--- src/rtl/d_branch_resolver.sv ---
// rtl/d_branch_resolver.sv - decode-stage branch/jump resolver with D/E register and perf counters
//
// Purpose: decodes MIPS control transfers in D, evaluates the branch condition
// on forwarded operands, drives the fetch redirect, interlocks on operands that
// are still in flight, and owns the D/E register fields used for the link write.
//
// Ports:
//   clk, reset            rising-edge clock, asynchronous active-low reset
//   d_valid/d_ins/d_pc    F/D register contents
//   rs_val/rt_val         forwarded operands, qualified by rs_ready/rt_ready
//   e_ready               E stage accepts a new instruction this cycle
//   clr_cnt               synchronous clear of the performance counters
//   d_stall               hold PC and F/D
//   redirect/redirect_pc  combinational fetch redirect and target
//   flush_f               squash the fetched instruction (no-delay-slot mode only)
//   e_*                   D/E register: valid, pc, ins, link write, address error
//   cnt_*                 saturating branch / taken / stall counters
module d_branch_resolver #(
  parameter int unsigned XLEN       = 32,
  parameter int unsigned DELAY_SLOT = 1,
  parameter int unsigned CNT_W      = 16
) (
  input  logic             clk,
  input  logic             reset,
  input  logic             d_valid,
  input  logic [31:0]      d_ins,
  input  logic [XLEN-1:0]  d_pc,
  input  logic [XLEN-1:0]  rs_val,
  input  logic [XLEN-1:0]  rt_val,
  input  logic             rs_ready,
  input  logic             rt_ready,
  input  logic             e_ready,
  input  logic             clr_cnt,
  output logic             d_stall,
  output logic             redirect,
  output logic [XLEN-1:0]  redirect_pc,
  output logic             flush_f,
  output logic             e_valid,
  output logic [XLEN-1:0]  e_pc,
  output logic [31:0]      e_ins,
  output logic             e_link_we,
  output logic [4:0]       e_link_reg,
  output logic [XLEN-1:0]  e_link_val,
  output logic             e_adel,
  output logic [CNT_W-1:0] cnt_branch,
  output logic [CNT_W-1:0] cnt_taken,
  output logic [CNT_W-1:0] cnt_stall
);

  typedef enum logic {
    ST_RUN  = 1'b0,
    ST_WAIT = 1'b1
  } state_e;

  // Bits of the PC replaced by a j/jal target; everything above is kept from pc+4.
  localparam logic [XLEN-1:0] LOW28_MASK = XLEN'(28'hFFF_FFFF);
  // With a delay slot the return address skips the slot instruction.
  localparam logic [XLEN-1:0] LINK_OFS   = (DELAY_SLOT != 0) ? XLEN'(8) : XLEN'(4);

  // ---------------------------------------------------------------- decode
  logic [5:0] opcode;
  logic [4:0] rt_f;
  logic [5:0] funct;

  assign opcode = d_ins[31:26];
  assign rt_f   = d_ins[20:16];
  assign funct  = d_ins[5:0];

  logic is_beq, is_bne, is_blez, is_bgtz, is_bltz, is_bgez;
  logic is_j, is_jal, is_jr, is_jalr;

  always_comb begin
    is_beq  = 1'b0;
    is_bne  = 1'b0;
    is_blez = 1'b0;
    is_bgtz = 1'b0;
    is_bltz = 1'b0;
    is_bgez = 1'b0;
    is_j    = 1'b0;
    is_jal  = 1'b0;
    is_jr   = 1'b0;
    is_jalr = 1'b0;
    case (opcode)
      6'b000100: is_beq  = 1'b1;
      6'b000101: is_bne  = 1'b1;
      6'b000110: is_blez = 1'b1;
      6'b000111: is_bgtz = 1'b1;
      6'b000001: begin
        // REGIMM encodings other than bltz/bgez are not control transfers here.
        is_bltz = (rt_f == 5'b00000);
        is_bgez = (rt_f == 5'b00001);
      end
      6'b000010: is_j    = 1'b1;
      6'b000011: is_jal  = 1'b1;
      6'b000000: begin
        is_jr   = (funct == 6'b001000);
        is_jalr = (funct == 6'b001001);
      end
      default: ;
    endcase
  end

  logic is_cond, is_jump, is_reg_jump, need_rs, need_rt, ops_ok;

  assign is_cond     = is_beq | is_bne | is_blez | is_bgtz | is_bltz | is_bgez;
  assign is_reg_jump = is_jr | is_jalr;
  assign is_jump     = is_j | is_jal | is_reg_jump;
  assign need_rs     = is_cond | is_reg_jump;
  assign need_rt     = is_beq | is_bne;
  assign ops_ok      = (~need_rs | rs_ready) & (~need_rt | rt_ready);

  // ------------------------------------------------------------ condition
  // Sign tests reduce to the MSB and a zero test on the full operand width.
  logic rs_eq_rt, rs_zero, rs_neg, cond_taken;

  assign rs_eq_rt = (rs_val == rt_val);
  assign rs_zero  = (rs_val == '0);
  assign rs_neg   = rs_val[XLEN-1];

  always_comb begin
    cond_taken = 1'b0;
    if (is_beq)  cond_taken = rs_eq_rt;
    if (is_bne)  cond_taken = ~rs_eq_rt;
    if (is_blez) cond_taken = rs_neg | rs_zero;
    if (is_bgtz) cond_taken = ~rs_neg & ~rs_zero;
    if (is_bltz) cond_taken = rs_neg;
    if (is_bgez) cond_taken = ~rs_neg;
  end

  // --------------------------------------------------------------- targets
  logic [XLEN-1:0] pc_plus4, imm_sext, br_target, jmp_target;

  assign pc_plus4   = d_pc + XLEN'(4);
  assign imm_sext   = {{(XLEN-16){d_ins[15]}}, d_ins[15:0]};
  assign br_target  = pc_plus4 + (imm_sext << 2);
  assign jmp_target = (pc_plus4 & ~LOW28_MASK) | XLEN'({d_ins[25:0], 2'b00});

  always_comb begin
    redirect_pc = br_target;
    if (is_reg_jump)         redirect_pc = rs_val;
    else if (is_j || is_jal) redirect_pc = jmp_target;
  end

  // ------------------------------------------------------------ handshake
  // Gating with reset keeps every combinational control output low while
  // reset is held, whatever sits in F/D.
  logic fire;

  assign fire = reset & d_valid & ops_ok & e_ready;

  // -------------------------------------------------------------------- FSM
  state_e state_q, state_d;

  always_ff @(posedge clk or negedge reset) begin
    if (!reset) state_q <= ST_RUN;
    else        state_q <= state_d;
  end

  always_comb begin
    state_d  = state_q;
    d_stall  = 1'b0;
    redirect = 1'b0;
    flush_f  = 1'b0;
    case (state_q)
      ST_RUN:  if (d_valid && !ops_ok) state_d = ST_WAIT;
      // A squashed F/D (d_valid low) abandons the wait without redirecting.
      ST_WAIT: if (fire || !d_valid) state_d = ST_RUN;
      default: state_d = ST_RUN;
    endcase
    d_stall  = reset & d_valid & ~fire;
    // fire is a single cycle per instruction, so the redirect is one pulse
    // however long the instruction waited for its operands.
    redirect = fire & ((is_cond & cond_taken) | is_jump);
    flush_f  = redirect & (DELAY_SLOT == 0);
  end

  // ----------------------------------------------------------- D/E register
  logic            e_valid_q, e_link_we_q, e_adel_q;
  logic [XLEN-1:0] e_pc_q, e_link_val_q;
  logic [31:0]     e_ins_q;
  logic [4:0]      e_link_reg_q;
  logic            link_we_d, adel_d;
  logic [4:0]      link_reg_d;

  assign link_we_d  = is_jal | is_jalr;
  assign link_reg_d = is_jal ? 5'd31 : (is_jalr ? d_ins[15:11] : 5'd0);
  assign adel_d     = is_reg_jump & (rs_val[1:0] != 2'b00);

  always_ff @(posedge clk or negedge reset) begin
    if (!reset) begin
      e_valid_q    <= 1'b0;
      e_pc_q       <= '0;
      e_ins_q      <= '0;
      e_link_we_q  <= 1'b0;
      e_link_reg_q <= '0;
      e_link_val_q <= '0;
      e_adel_q     <= 1'b0;
    end else if (fire) begin
      e_valid_q    <= 1'b1;
      e_pc_q       <= d_pc;
      e_ins_q      <= d_ins;
      e_link_we_q  <= link_we_d;
      e_link_reg_q <= link_reg_d;
      e_link_val_q <= d_pc + LINK_OFS;
      e_adel_q     <= adel_d;
    end else if (e_ready) begin
      // Bubble: the side-effect qualifiers drop with valid so E never acts on it.
      e_valid_q    <= 1'b0;
      e_link_we_q  <= 1'b0;
      e_adel_q     <= 1'b0;
    end
  end

  assign e_valid    = e_valid_q;
  assign e_pc       = e_pc_q;
  assign e_ins      = e_ins_q;
  assign e_link_we  = e_link_we_q;
  assign e_link_reg = e_link_reg_q;
  assign e_link_val = e_link_val_q;
  assign e_adel     = e_adel_q;

  // ------------------------------------------------------------- counters
  function automatic logic [CNT_W-1:0] sat_next(input logic [CNT_W-1:0] q,
                                                input logic             inc,
                                                input logic             clr);
    if (clr)                 return '0;
    else if (inc && ~&q)     return q + CNT_W'(1);
    else                     return q;
  endfunction

  logic [CNT_W-1:0] cnt_branch_q, cnt_taken_q, cnt_stall_q;
  logic [CNT_W-1:0] cnt_branch_d, cnt_taken_d, cnt_stall_d;

  assign cnt_branch_d = sat_next(cnt_branch_q, fire & is_cond, clr_cnt);
  assign cnt_taken_d  = sat_next(cnt_taken_q, fire & is_cond & cond_taken, clr_cnt);
  assign cnt_stall_d  = sat_next(cnt_stall_q, d_stall, clr_cnt);

  always_ff @(posedge clk or negedge reset) begin
    if (!reset) begin
      cnt_branch_q <= '0;
      cnt_taken_q  <= '0;
      cnt_stall_q  <= '0;
    end else begin
      cnt_branch_q <= cnt_branch_d;
      cnt_taken_q  <= cnt_taken_d;
      cnt_stall_q  <= cnt_stall_d;
    end
  end

  assign cnt_branch = cnt_branch_q;
  assign cnt_taken  = cnt_taken_q;
  assign cnt_stall  = cnt_stall_q;

endmodule

--- config.mk ---
export PLATFORM = asap7
export DESIGN_NAME = d_branch_resolver
export DESIGN_NICKNAME = d
export VERILOG_FILES = /design/src/rtl/d_branch_resolver.sv
export SDC_FILE = /design/constraint.sdc
export NUM_CORES = 1
export LEC_CHECK = 0
export ABC_AREA = 1
export BUFFER_PORTS_ARGS = -buffer_cell BUFx4_ASAP7_75t_R
export CORE_MARGIN = 1.2
export CORE_UTILIZATION = 55
export CORNER = BC
export DETAILED_ROUTE_END_ITERATION = 8
export GPL_ROUTABILITY_DRIVEN = 0
export MAX_ROUTING_LAYER = M5
export PLACE_DENSITY = 0.85
export SYNTH_ARGS = -nofsm -noshare
export SYNTH_HDL_FRONTEND = slang
export SYNTH_SLANG_ARGS = --single-unit
export TNS_END_PERCENT = 1
--- constraint.sdc ---
# times in ps, capacitances in fF
create_clock -name clk -period 404 [get_ports clk]
set_input_delay 40.4 -clock clk [delete_from_list [all_inputs] [get_ports clk]]
set_output_delay 40.4 -clock clk [all_outputs]
set_load 5 [all_outputs]
# After elaboration in Yosys (flattened, before gate mapping)
# Index checks and enable logic that the tools add are counted.
classes:
  n_reduce_logical: 18
  add_sub_neg: 6
  eq_ne: 11
  mux: 30
  n_bitwise: 32
op_table:
  columns: ["cell", "n"]
  rows:
  - ["2-to-1 mux 16 bit", 6]
  - ["2-to-1 mux 32 bit", 2]
  - ["adder 16 x 1 -> 16 bit, second input constant", 3]
  - ["AND reduction 16 bit", 3]
  - ["adder 32 x 3 -> 32 bit, second input constant", 1]
  - ["adder 32 bit", 1]
  - ["adder 32 x 4 -> 32 bit, second input constant", 1]
  - ["== test 32 bit", 1]
  - ["logical NOT 32 bit", 1]
  - ["bitwise OR 32 x 28 -> 32 bit", 1]
  - ["== test 6 x 3 -> 1 bit, second input constant", 4]
  - ["2-to-1 mux 1 bit", 20]
  - ["bitwise OR 1 bit", 14]
  - ["== test 6 x 2 -> 1 bit, second input constant", 2]
  - ["== test 6 x 4 -> 1 bit, second input constant", 2]
  - ["bitwise AND 1 bit", 11]
  - ["2-to-1 mux 5 bit", 2]
  - ["nonzero test 2 bit", 5]
  - ["== test 6 x 1 -> 1 bit, second input constant", 1]
  - ["logical NOT 6 bit", 1]
  - ["NOT 1 bit", 6]
  - ["== test 5 x 1 -> 1 bit, second input constant", 1]
  - ["logical NOT 5 bit", 1]
  - ["logical AND 1 bit", 3]
  - ["2 further kinds", 4]
totals:
  elab_cells: 107
  input_bits: 135
  out_inout_bits: 187
  reg_bits: 152

# Depth between registers and ports, before layout
# Gate-level depths: netlist of run 1.
depth:
  depth_word: 18
  ltp_mapped: 19
  ltp_nobuf: 18

# Worst setup path before layout of run 1
# OpenSTA, ideal clock, no wires.
synth_path:
  path_type: "input to output"
  startpoint: "in d_pc[6]"
  endpoint: "out redirect_pc[16]"
  path_stages: 15
  arrival_ps: 327.7
  setup_slack_ps: 35.9
  cell_sequence: "BUFx4f > NAND2x1 > NOR2x2 > NAND2x2 > INVx4 > NOR2x2 > XNOR2x2 > OAI21x1 > INVx1 > OAI21x1 > OAI21x1 > NAND2x1 > XOR2x2 > AOI21x1 > AO21x1"
synth_between:
  elab_chain_len: 4
synth_lines:
  columns: ["item", "line", "text"]
  rows:
  - ["start, declared", "27", "input logic [XLEN-1:0] d_pc,"]
  - ["adder 32 x 3 -> 32 bit", "133", "assign pc_plus4 = d_pc + XLEN'(4);"]
  - ["adder 32 bit", "135", "assign br_target = pc_plus4 + (imm_sext << 2);"]
  - ["2-to-1 mux 32 bit", "141", "else if (is_j || is_jal) redirect_pc = jmp_target;"]
  - ["2-to-1 mux 32 bit", "140", "if (is_reg_jump) redirect_pc = rs_val;"]
  - ["end, declared", "36", "output logic [XLEN-1:0] redirect_pc,"]
# Every way passes these cells.

# Worst setup path in the final report of run 1
layout_path:
  startpoint: "in d_pc[17]"
  endpoint: "out redirect_pc[31]"
layout_between:
  elab_chain_len: 4
  word_cells_on_any_way: 5
  classes_between: "add/sub: 2; mux: 2; bitwise: 1"
layout_lines:
  columns: ["item", "line"]
  rows:
  - ["adder 32 x 3 -> 32 bit (*)", "133"]
  - ["adder 32 bit or bitwise OR 32 x 28 -> 32 bit (tied branches)", "135, 136"]
  - ["2-to-1 mux 32 bit (*)", "141"]
  - ["2-to-1 mux 32 bit (*)", "140"]
# Every way passes the cells marked *; elsewhere a longest branch is shown, timed or not.

==> results of run 1 <==
-- cell families (layout without fill, tap and decap cells) --
group	Yosys count	in the layout	share of synthesized area
buffers and inverters	368	751	0.0916
flip-flops	149	149	0.279
other	2	150	0.000432
XOR/XNOR	92	92	0.0730
AND/OR/NAND/NOR	676	676	0.320
adder cells (fa/ha/maj)	6	6	0.00461
AO/OA/AOI/OAI	441	441	0.231
-- metrics by stage --
stage,instances,util
floorplan,1882,-
global placement,2300,0.673
detailed placement,2300,0.673
CTS,2393,0.702
global route,2405,0.706
finish,2405,0.706
-- critical path: cells and delay by family --
kind	cells	cell delay (ps)
and+or+nand+nor	9	159
buffers and inverters	6	98
AOI/OAI and AO/OA	5	50
-- synthesized netlist by cell type (all sizes together) --
cell       number
BUF            71
XOR2           70
AND5            8
OA21           27
DFFASRHQN     149
AOI211          4
OR4            21
FA              2
TIELO           1
NOR2          271
OR2             4
MAJ             4
INV           297
OR3             1
OR5             6
OAI21         130
TIEHI           1
AO22            3
OA22            1
AND4            6
OAI22           3
AO21          168
NOR3           18
AND3           41
AOI21          96
AND2           44
NAND2         225
AOI221          3
OA211           6
XNOR2          22
NAND3          31
-- report_power, final --
part | switching, mW | total (mW) | internal (mW)
registers | 0.0492 | 0.542 | 0.493
logic | 0.508 | 0.917 | 0.409
clock network | 0.251 | 0.570 | 0.319
-- how the worst min path moves through the flow --
| stage | start | end | cells after the start |
|---|---|---|---|
| detailed placement | e_link_val[5] | e_link_val[5] | 1 |
| global placement | e_link_val[5] | e_link_val[5] | 1 |
| CTS | d_pc[13] | e_pc[13] | 2 |
| finish | d_pc[13] | e_pc[13] | 2 |
| global route | d_ins[4] | e_ins[4] | 2 |
| floorplan | reset | cnt_branch[0] | 0 |
-- routing by layer --
layer	track usage	wire (µm)	up-vias
M5	0.0395	254	0
M2	0.297	1750	9059
M4	0.0355	627	233
M3	0.294	2730	1181
M1	-	-	6380
M7	-	0	-
M6	-	0	0
-- final cells by class --
cell class                      instances  area [µm²]  area share
Clock buffer                           21        4.30      0.0169
Clock inverter                         10        1.62     0.00634
Inverter                              297        13.1      0.0514
Multi-Input combinational cell       1215         128       0.502
Sequential cell                       149        56.5       0.221
Tap cell                              140        4.08      0.0160
Tie cell                              150        6.56      0.0257
Timing Repair Buffer                  423        41.0       0.161
-- repair_timing --
item	CTS	global route
setup buffers	0	10
hold endpoints to repair	82	2
gates resized for setup	0	12
hold buffers	62	2
setup endpoints to repair	0	13
==> metrics, run 1 <==
run status complete, no violations; Min Hold Slack between 3 and 4 ps; final hold vios 0; Mean Syn Cell Area roughly 0.12 µm²; critical path launch point type input pin; Critical Path Start d_pc[17]; Slew @ Worst Pin between 150 and 200 ps; top cells by area, synth DFFASRHQNx1 28%, NOR2x1 11%, NAND2x1 9.2%; Mapped Area ~200 µm²; post-DP HPWL roughly 4400 µm; CTS Sinks ~150; r2r endpoint cnt_branch[7]; core area approximately 360 µm²; Die W 21.6 µm; CP endpoint kind output port; Area Growth Syn to Fin 26.0%; wire per inst 2.23 µm; grt ovf 0; vias between 15000 and 20000; relative slew slack 0.441; min Tclk post-route 394 ps; final wirelength 5360 µm; initial core utilization 0.560; pwr dens approximately 8000 mW/mm²; Pwr Total roughly 2.0 mW; crit-path max FO 5; flop2flop setup slack about 110 ps; NumNets Final between 2000 and 2500; Crit Path Category input pin to output port; CTS tree built; most common cell after layout, fill and taps aside BUFx4; Port Buffers 320; Via density 7.01; Pre-Repair DR Iteration Count 4; Peak VDD IR roughly 0.0040 V; final worst path period share 0.976; Slew Viols, Final 0; Worst EP arrival ~350 ps; Layout Skew about 6.4 ps; ratio of cells with drive above 1 in the final layout 0.297; Synth top area share 0.279; placed cell area roughly 240 µm²; IO Pins 322; synthesized instance count approximately 1700; most frequent cells in the layout 321 x BUFx4, 290 x INVx1, 256 x NOR2x1; cell area after layout 255 µm²; clock slew at reported path FFs 13 ps; Die H 21.6 µm; number of global-route vias before repair 15560; Worst setup endpoint redirect_pc[31]; final setup fails 0; Synth area leader DFFASRHQNx1; pin count of the biggest net entering global routing 89; Synth Register Bits 149; maxcap violations 0; n_diodes 0; Clk Latency, worst-skew pair 67 ps; CP max-delay cell BUFx4; worst reg2reg path depth 7; global-route wire length before repair a little over 8000 µm; Tot GR Track Use 0.179; Crit Reg-Reg Startpoint cnt_branch[0]; post-synth cell types 39; sequential area share after synthesis 0.279; Crit path largest cell delay ~23 ps; Num CTS Buffers 17; final worst slack between 9 and 10 ps; Worst Hold Class input pin to register; antenna-violating nets left 0; RSZ-0062 raised after global routing true; setup tns final 0 ps; crit path cell chain BUFx2 > BUFx4 > NAND2x1 > NOR2x2 > NAND2x1 > NOR2x1 > BUFx3 > NAND3x1 > AOI21x1 > NOR2x1 > NAND2x1 > NOR2x1 > INVx1 > NOR2x2 > INVx1 > OAI21x1 > OAI21x1 > AOI21x1 > OAI21x1 > BUFx4; leakage power around 140 nW; Worst Path Required 364 ps; Clock Tree Root BUFx4; DP Worst Slack around 4.0 ps; die area around 470 µm²; Max Fclk roughly 2.5 GHz; synth warn 1; fillcell total roughly 1900; FP Rows 70; Starting DRT DRC Count approximately 230; # DRC 0; CTS max path bufs 2; number of H-tree levels 4
No activity file was read; power rests on OpenSTA's default activity.
==> run 2, diff against run 1 <==
--- a/config.mk
+++ b/config.mk
@@ -5,7 +5,7 @@
 export SDC_FILE = /design/constraint.sdc
 export NUM_CORES = 1
 export LEC_CHECK = 0
-export ABC_AREA = 1
+export ABC_AREA = 0
 export BUFFER_PORTS_ARGS = -buffer_cell BUFx4_ASAP7_75t_R
 export CORE_MARGIN = 1.2
 export CORE_UTILIZATION = 55
@@ -13,7 +13,7 @@
 export DETAILED_ROUTE_END_ITERATION = 8
 export GPL_ROUTABILITY_DRIVEN = 0
 export MAX_ROUTING_LAYER = M5
-export PLACE_DENSITY = 0.85
+export PLACE_DENSITY = 0.86
 export SYNTH_ARGS = -nofsm -noshare
 export SYNTH_HDL_FRONTEND = slang
 export SYNTH_SLANG_ARGS = --single-unit
==> metrics, run 2 <==
Multi-input gate area 104 µm² (-19%); fillcell total 1546 (-19%); Worst Path Required 364 ps (about the same); Crit Path Category input pin to output port; min Tclk post-route 402 ps (+7.97 ps); Mapped Area 176 µm² (-13%); critical path depth 14 (-30%); grt ovf 0 (unchanged); number of H-tree levels 4 (unchanged); cell family with most CP delay simple AND/OR/NAND/NOR gates; r2r endpoint cnt_branch[11]; final worst path period share 0.995 (+0.0197); Hold Crit Depth 3 (+1); core area 313 µm² (-13%); GR Util M3 0.271 (-0.0226); Worst EP arrival 362 ps (+8 ps); relative slew slack 0.336 (-0.105); commonest cells in the netlist 209 x INVx1, 149 x DFFASRHQNx1, 138 x AND2x2, 128 x AO21x1, 123 x XNOR2x2; Crit Reg-Reg Startpoint cnt_branch[2]; maxcap violations 0 (unchanged); antenna-violating nets left 0 (unchanged); Mean Syn Cell Area 0.126 µm² (+7.9%); NumNets Final 2027 (-15%); worst path bufs/invs 4 (-2); CTS max path bufs 2 (unchanged); Tot GR Track Use 0.177 (-0.00132); Crit path largest cell delay 43 ps (+21 ps); Main synth FF type DFFASRHQNx1; IO Pins 322 (unchanged); Slew Viols, Final 0 (unchanged); global-route wire length before repair 7140 µm (-12%); CTS Sinks 149 (unchanged); leakage power 137 nW (-3.2%); FFs w/ async S/R, synth 1.00 (unchanged); final setup fails 0 (unchanged); FP Rows 65 (-7.1%); Pre-Repair DR Iteration Count 4 (unchanged); Synth Register Bits 149 (unchanged); Die H 20.3 µm (-6.1%); run status complete, no violations; pwr dens 8570 mW/mm² (+7.8%); RSZ-0062 raised after global routing true; fin cells 2033 (-15%); flop2flop setup slack 64 ps (-47 ps); clock slew at reported path FFs 13 ps (about the same); sequential area share after synthesis 0.321 (+0.0423); Slew @ Worst Pin 212 ps (+33.5 ps); Area Growth Syn to Fin 29.2%; ratio of cells with drive above 1 in the final layout 0.450 (+0.154); CP endpoint kind output port; crit-path max FO 12 (+7); die area 411 µm² (-12%); n_diodes 0 (unchanged); M2 Use GR 0.310 (+0.0129); Die W 20.3 µm (-6.1%); Pwr Total 1.95 mW (-4.0%); wire per inst 2.32 µm (+4.0%); Layout Skew 4.51 ps (-1.87 ps); Hold Path Origin d_pc[2]; CP max-delay cell OR5x1; Max Fclk 2.49 GHz (-2.0%); Num CTS Buffers 17 (unchanged); most used routing layer M2; # DRC 0 (unchanged); synth warn 1 (unchanged); Worst Hold Class input pin to register; synthesized instance count 1395 (-20%); Synth top area share 0.321 (+0.0423); M4 Usage GRT 0.0427 (+0.00719); Synth area leader DFFASRHQNx1; worst reg2reg path depth 11 (+4); CTS tree built; initial core utilization 0.562 (+0.00169); crit path cell chain BUFx4 > BUFx3 > INVx1 > OR5x1 > AND3x1 > OR5x1 > AO211x2 > NAND3x1 > AO21x2 > AND4x1 > AO21x1 > XNOR2x2 > OA21x2 > BUFx4; post-synth cell types 45 (+15%); setup tns final 0 ps (unchanged); Starting DRT DRC Count 297 (+29%); dpl cells 1990 (-13%); final hold vios 0 (unchanged); Clock Tree Root BUFx4; Peak VDD IR 0.00351 V (-13%); number of global-route vias before repair 13424 (-14%); most common cell after layout, fill and taps aside BUFx4; Clk Latency, worst-skew pair 65 ps (-2 ps); vias 14871 (-12%); most frequent cells in the layout 316 x BUFx4, 208 x INVx1, 149 x DFFASRHQNx1, 149 x TIEHIx1, 137 x AND2x2; final wirelength 4720 µm (-12%); post-DP HPWL 3750 µm (-15%); hold path endpoint e_pc[2]; top cells by area, synth DFFASRHQNx1 32%, XNOR2x2 11%, AND2x2 6.9%; Port Buffers 320 (unchanged); critical path launch point type input pin; most common cell in the netlist INVx1; sequential standard cell area 56.5 µm² (unchanged); Via density 7.31 (+4.4%); pin count of the biggest net entering global routing 104 (+17%)
[run 2: how the worst max path moves through the flow]
stage / from / endpoint / slack, ps
after floorplan: d_pc[2] / redirect_pc[29] / 0.1
after global placement: d_pc[2] / redirect_pc[29] / -8
after detailed placement: d_pc[2] / redirect_pc[29] / -12
after CTS: d_pc[5] / redirect_pc[29] / -0.8
after global routing: d_pc[6] / redirect_pc[30] / -4
final: d_pc[6] / redirect_pc[30] / 2
[run 2: report_power, final]
group          leakage [nW]  internal [mW]  switching (mW)  total, mW
registers              16.5          0.495          0.0227      0.518
clock network          4.90          0.304           0.261      0.564
logic                   116          0.425           0.440      0.866
total                   137           1.22           0.724       1.95
[run 2: cell families (layout without fill, tap and decap cells)]
group	Yosys count	after routing	synth area share
AOI/OAI and AO/OA	302	302	0.184
xor gates and xnor gates	143	143	0.131
adders and majority gates	10	10	0.00829
buffers and inverters	296	656	0.0915
DFF	149	149	0.321
other	2	150	0.000498
and+or+nand+nor	493	493	0.264
[run 2: layer usage]
layer	part of all wire	vias to the layer above	wire length [µm]
M2	0.34	8007	1630
M1	-	5486	-
M5	0.046	0	217
M4	0.13	211	603
M6	0	0	0
M3	0.48	1167	2270
M7	0	-	0
[run 2: what timing repair did]
| item | 4_1_cts | 5_1_grt |
|---|---|---|
| setup buffers | 4 | 4 |
| pin swaps | 12 | 19 |
| endpoints found under the hold margin | 11 | 12 |
| gates resized for setup | 10 | 9 |
| hold buffers | 2 | 1 |
| endpoints found under the setup margin | 8 | 10 |
[run 2: metrics by stage]
stage / util / worst slack (ps) / hold WS (ps) / cell area (µm²)
after floorplan: - / 0.0992 / 23.5 / 182
after global placement: 0.703 / -7.85 / 39.2 / 220
after detailed placement: 0.703 / -12.1 / 39.1 / 220
after CTS: 0.724 / -0.822 / 1.01 / 226
after global routing: 0.726 / -4.23 / 0.489 / 227
final: 0.726 / 1.91 / 3.55 / 227
[run 2: final cells by class]
cell class	count	area share
well taps	130	0.0167
inverters	209	0.0403
tie cells	150	0.0289
clock inverters	12	0.00847
flip-flops and latches	149	0.249
clock buffers	20	0.0177
repair buffers	415	0.183
multi-input cells	948	0.456
[run 2: worst min-delay path: cells and delay by family]
kind            cells  cell delay (ps)
simple gates        1               15
compound gates      1               12
buf+inv             1               12
==> run 3, diff against run 2 <==
--- a/config.mk
+++ b/config.mk
@@ -5,7 +5,6 @@
 export SDC_FILE = /design/constraint.sdc
 export NUM_CORES = 1
 export LEC_CHECK = 0
-export ABC_AREA = 0
 export BUFFER_PORTS_ARGS = -buffer_cell BUFx4_ASAP7_75t_R
 export CORE_MARGIN = 1.2
 export CORE_UTILIZATION = 55
@@ -14,6 +13,7 @@
 export GPL_ROUTABILITY_DRIVEN = 0
 export MAX_ROUTING_LAYER = M5
 export PLACE_DENSITY = 0.86
+export REMOVE_ABC_BUFFERS = 1
 export SYNTH_ARGS = -nofsm -noshare
 export SYNTH_HDL_FRONTEND = slang
 export SYNTH_SLANG_ARGS = --single-unit
==> constraint.sdc (replaced) <==
# times in ps, capacitances in fF
create_clock -name clk -period 404 [get_ports clk]
set_input_delay 0 -clock clk [delete_from_list [all_inputs] [get_ports clk]]
set_output_delay 0 -clock clk [all_outputs]
set_load 5 [all_outputs]
==> metrics, run 3 (synthesized netlist as in run 2, its figures left out) <==
run status complete, no violations; fin cells 2199 (+8.2%); post-cts hold buffer count 245 (+243); Worst EP arrival 388 ps (+27 ps); Worst Hold Class input pin to register; cell area after layout 238 µm² (+4.6%); CTS max path bufs 2 (unchanged); number of H-tree levels 4 (unchanged); critical path launch point type input pin; CP max-delay cell FAx1; Clock Tree Root BUFx4; pwr dens 8300 mW/mm² (-3.2%); Pre-Repair DR Iteration Count 4 (unchanged); most common cell after layout, fill and taps aside BUFx4; leakage power 142 nW (+3.1%); worst path bufs/invs 4 (unchanged); Min Hold Slack 1.69 ps (-1.86 ps); min Tclk post-route 388 ps (-13.8 ps); clock slew at reported path FFs 15 ps (+2 ps); core area 313 µm² (unchanged); final hold vios 0 (unchanged); cell family with most CP delay compound AO/OA/AOI/OAI gates; grt ovf 0 (unchanged); pin count of the biggest net entering global routing 86 (-17%); PostCTS Resize Cnt 0 (-10); CP endpoint kind output port; CTS Sinks 149 (unchanged); dpl cells 1918 (-3.6%); post-DP HPWL 3750 µm (about the same); final worst path period share 0.961 (-0.0342); final wirelength 5410 µm (+15%); Clk Latency, worst-skew pair 68 ps (+3 ps); Max Fclk 2.58 GHz (+3.6%); NumNets Final 2193 (+8.2%); fillcell total 1392 (-10%); worst reg2reg path depth 11 (unchanged); IO Pins 322 (unchanged); Peak VDD IR 0.00340 V (-3.3%); number of global-route vias before repair 14831 (+10%); sequential share of power 0.263 (-0.003); n_diodes 0 (unchanged); cell-internal power 1.21 mW (-1.1%); critical path depth 16 (+2); part of the power in the clock network 0.285 (-0.005); ratio of cells with drive above 1 in the final layout 0.491 (+0.0402); Critical Path Start d_pc[2]; Slew Viols, Final 0 (unchanged); Sw Ratio 0.387 (+0.0152); vias 16239 (+9.2%); FP Rows 65 (unchanged); Worst setup endpoint redirect_pc[29]; Slew @ Worst Pin 211 ps (-1.70 ps); maxcap violations 0 (unchanged); r2r endpoint cnt_branch[13]; Area Growth Syn to Fin 35.2%; antenna-violating nets left 0 (unchanged); Crit path largest cell delay 33 ps (-11 ps); Via density 7.38 (+0.96%); final setup fails 0 (unchanged); Die H 20.3 µm (unchanged); Port Buffers 320 (unchanged); combinational share of power 0.453 (+0.009); Tot GR Track Use 0.203 (+0.0258); Num CTS Buffers 17 (unchanged); # DRC 0 (unchanged); global-route wire length before repair 8110 µm (+14%); crit path cell chain BUFx2 > BUFx4 > XNOR2x2 > FAx1 > FAx1 > INVx1 > OA21x2 > OA211x2 > AO221x1 > AO221x2 > AO21x1 > AO221x2 > AND3x1 > OR4x1 > OA211x2 > BUFx4; Starting DRT DRC Count 308 (+3.7%); crit-path max FO 14 (+2); RSZ-0062 raised after global routing false; die area 411 µm² (unchanged); Pwr Total 1.97 mW (+1.3%); wire per inst 2.46 µm (+6.0%); Post-CTS Setup Inserts 0 (-4); placed cell area 213 µm² (-3.1%); flop2flop setup slack 68 ps (+4 ps); switching pwr 0.763 mW (+5.4%); initial core utilization 0.562 (unchanged); relative slew slack 0.341 (+0.00531); Die W 20.3 µm (unchanged); Layout Skew 6.77 ps (+2.26 ps); CTS tree built; Crit Reg-Reg Startpoint cnt_branch[1]; Worst Path Required 404 ps (+40 ps); Crit Path Category input pin to output port; most frequent cells in the layout 321 x BUFx4, 249 x BUFx2, 209 x INVx1
[run 3: cell types whose count changed in the layout (fill, tap and decap cells not counted), moves of 4 or more]
cell	previous run	this run
BUFx2	3	249
BUFx6f	13	1
BUFx3	82	11
CKINVDCx6p67	2	6
BUFx4	316	321
[run 3: stage by stage]
stage | setup WS (ps) | util | setup TNS (ps)
after global placement | 40.5 | 0.681 | 0
after CTS | 22.1 | 0.759 | 0
after detailed placement | 36.4 | 0.681 | 0
after global routing | 8.70 | 0.760 | 0
after floorplan | -73.9 | - | -638
final | 15.7 | 0.760 | 0
[run 3: how the worst min path moves through the flow]
stage,from,cells past startpoint,endpoint
detailed placement,reset,1,e_ins[26]
global placement,reset,1,e_valid
global route,d_pc[1],6,e_pc[1]
floorplan,reset,0,cnt_branch[0]
finish,d_pc[19],6,e_link_val[19]
CTS,d_pc[19],6,e_link_val[19]
[run 3: layout make-up]
| class | count | area, µm² | share of cell area |
|---|---|---|---|
| clock buffer | 18 | 3.54 | 0.0149 |
| clock inverter | 14 | 3.09 | 0.0130 |
| inverter | 209 | 9.14 | 0.0385 |
| multi-input combinational | 948 | 103 | 0.434 |
| sequential | 149 | 56.5 | 0.238 |
| tap | 130 | 3.79 | 0.0159 |
| tie | 150 | 6.56 | 0.0276 |
| timing repair buffer | 581 | 51.9 | 0.218 |
[run 3: worst reg2reg max path, stage delays in order, from the launching register on]
cell and delay (ps):
DFFASRHQNx1 51, OR4x1 33, OR5x1 33, OR5x1 36, OA21x2 21, NAND2x1 12
OR2x2 22, OR3x1 21, OR3x1 33, OR3x1 23, XNOR2x2 22, AND2x2 14
[run 3: power by group through the flow]
stage | Combinational (mW) | Clock [mW] | Sequential (mW)
floorplan | 0.531 | 0 | 0.524
global placement | 0.827 | 0 | 0.526
detailed placement | 0.831 | 0 | 0.527
CTS | 0.884 | 0.559 | 0.517
global route | 0.919 | 0.578 | 0.521
finish | 0.893 | 0.561 | 0.519
[run 3: per-layer routing]
layer,routed length [µm],GRT usage
M6,0,-
M5,201,0.0389
M7,0,-
M2,1640,0.339
M4,815,0.0472
M3,2750,0.333
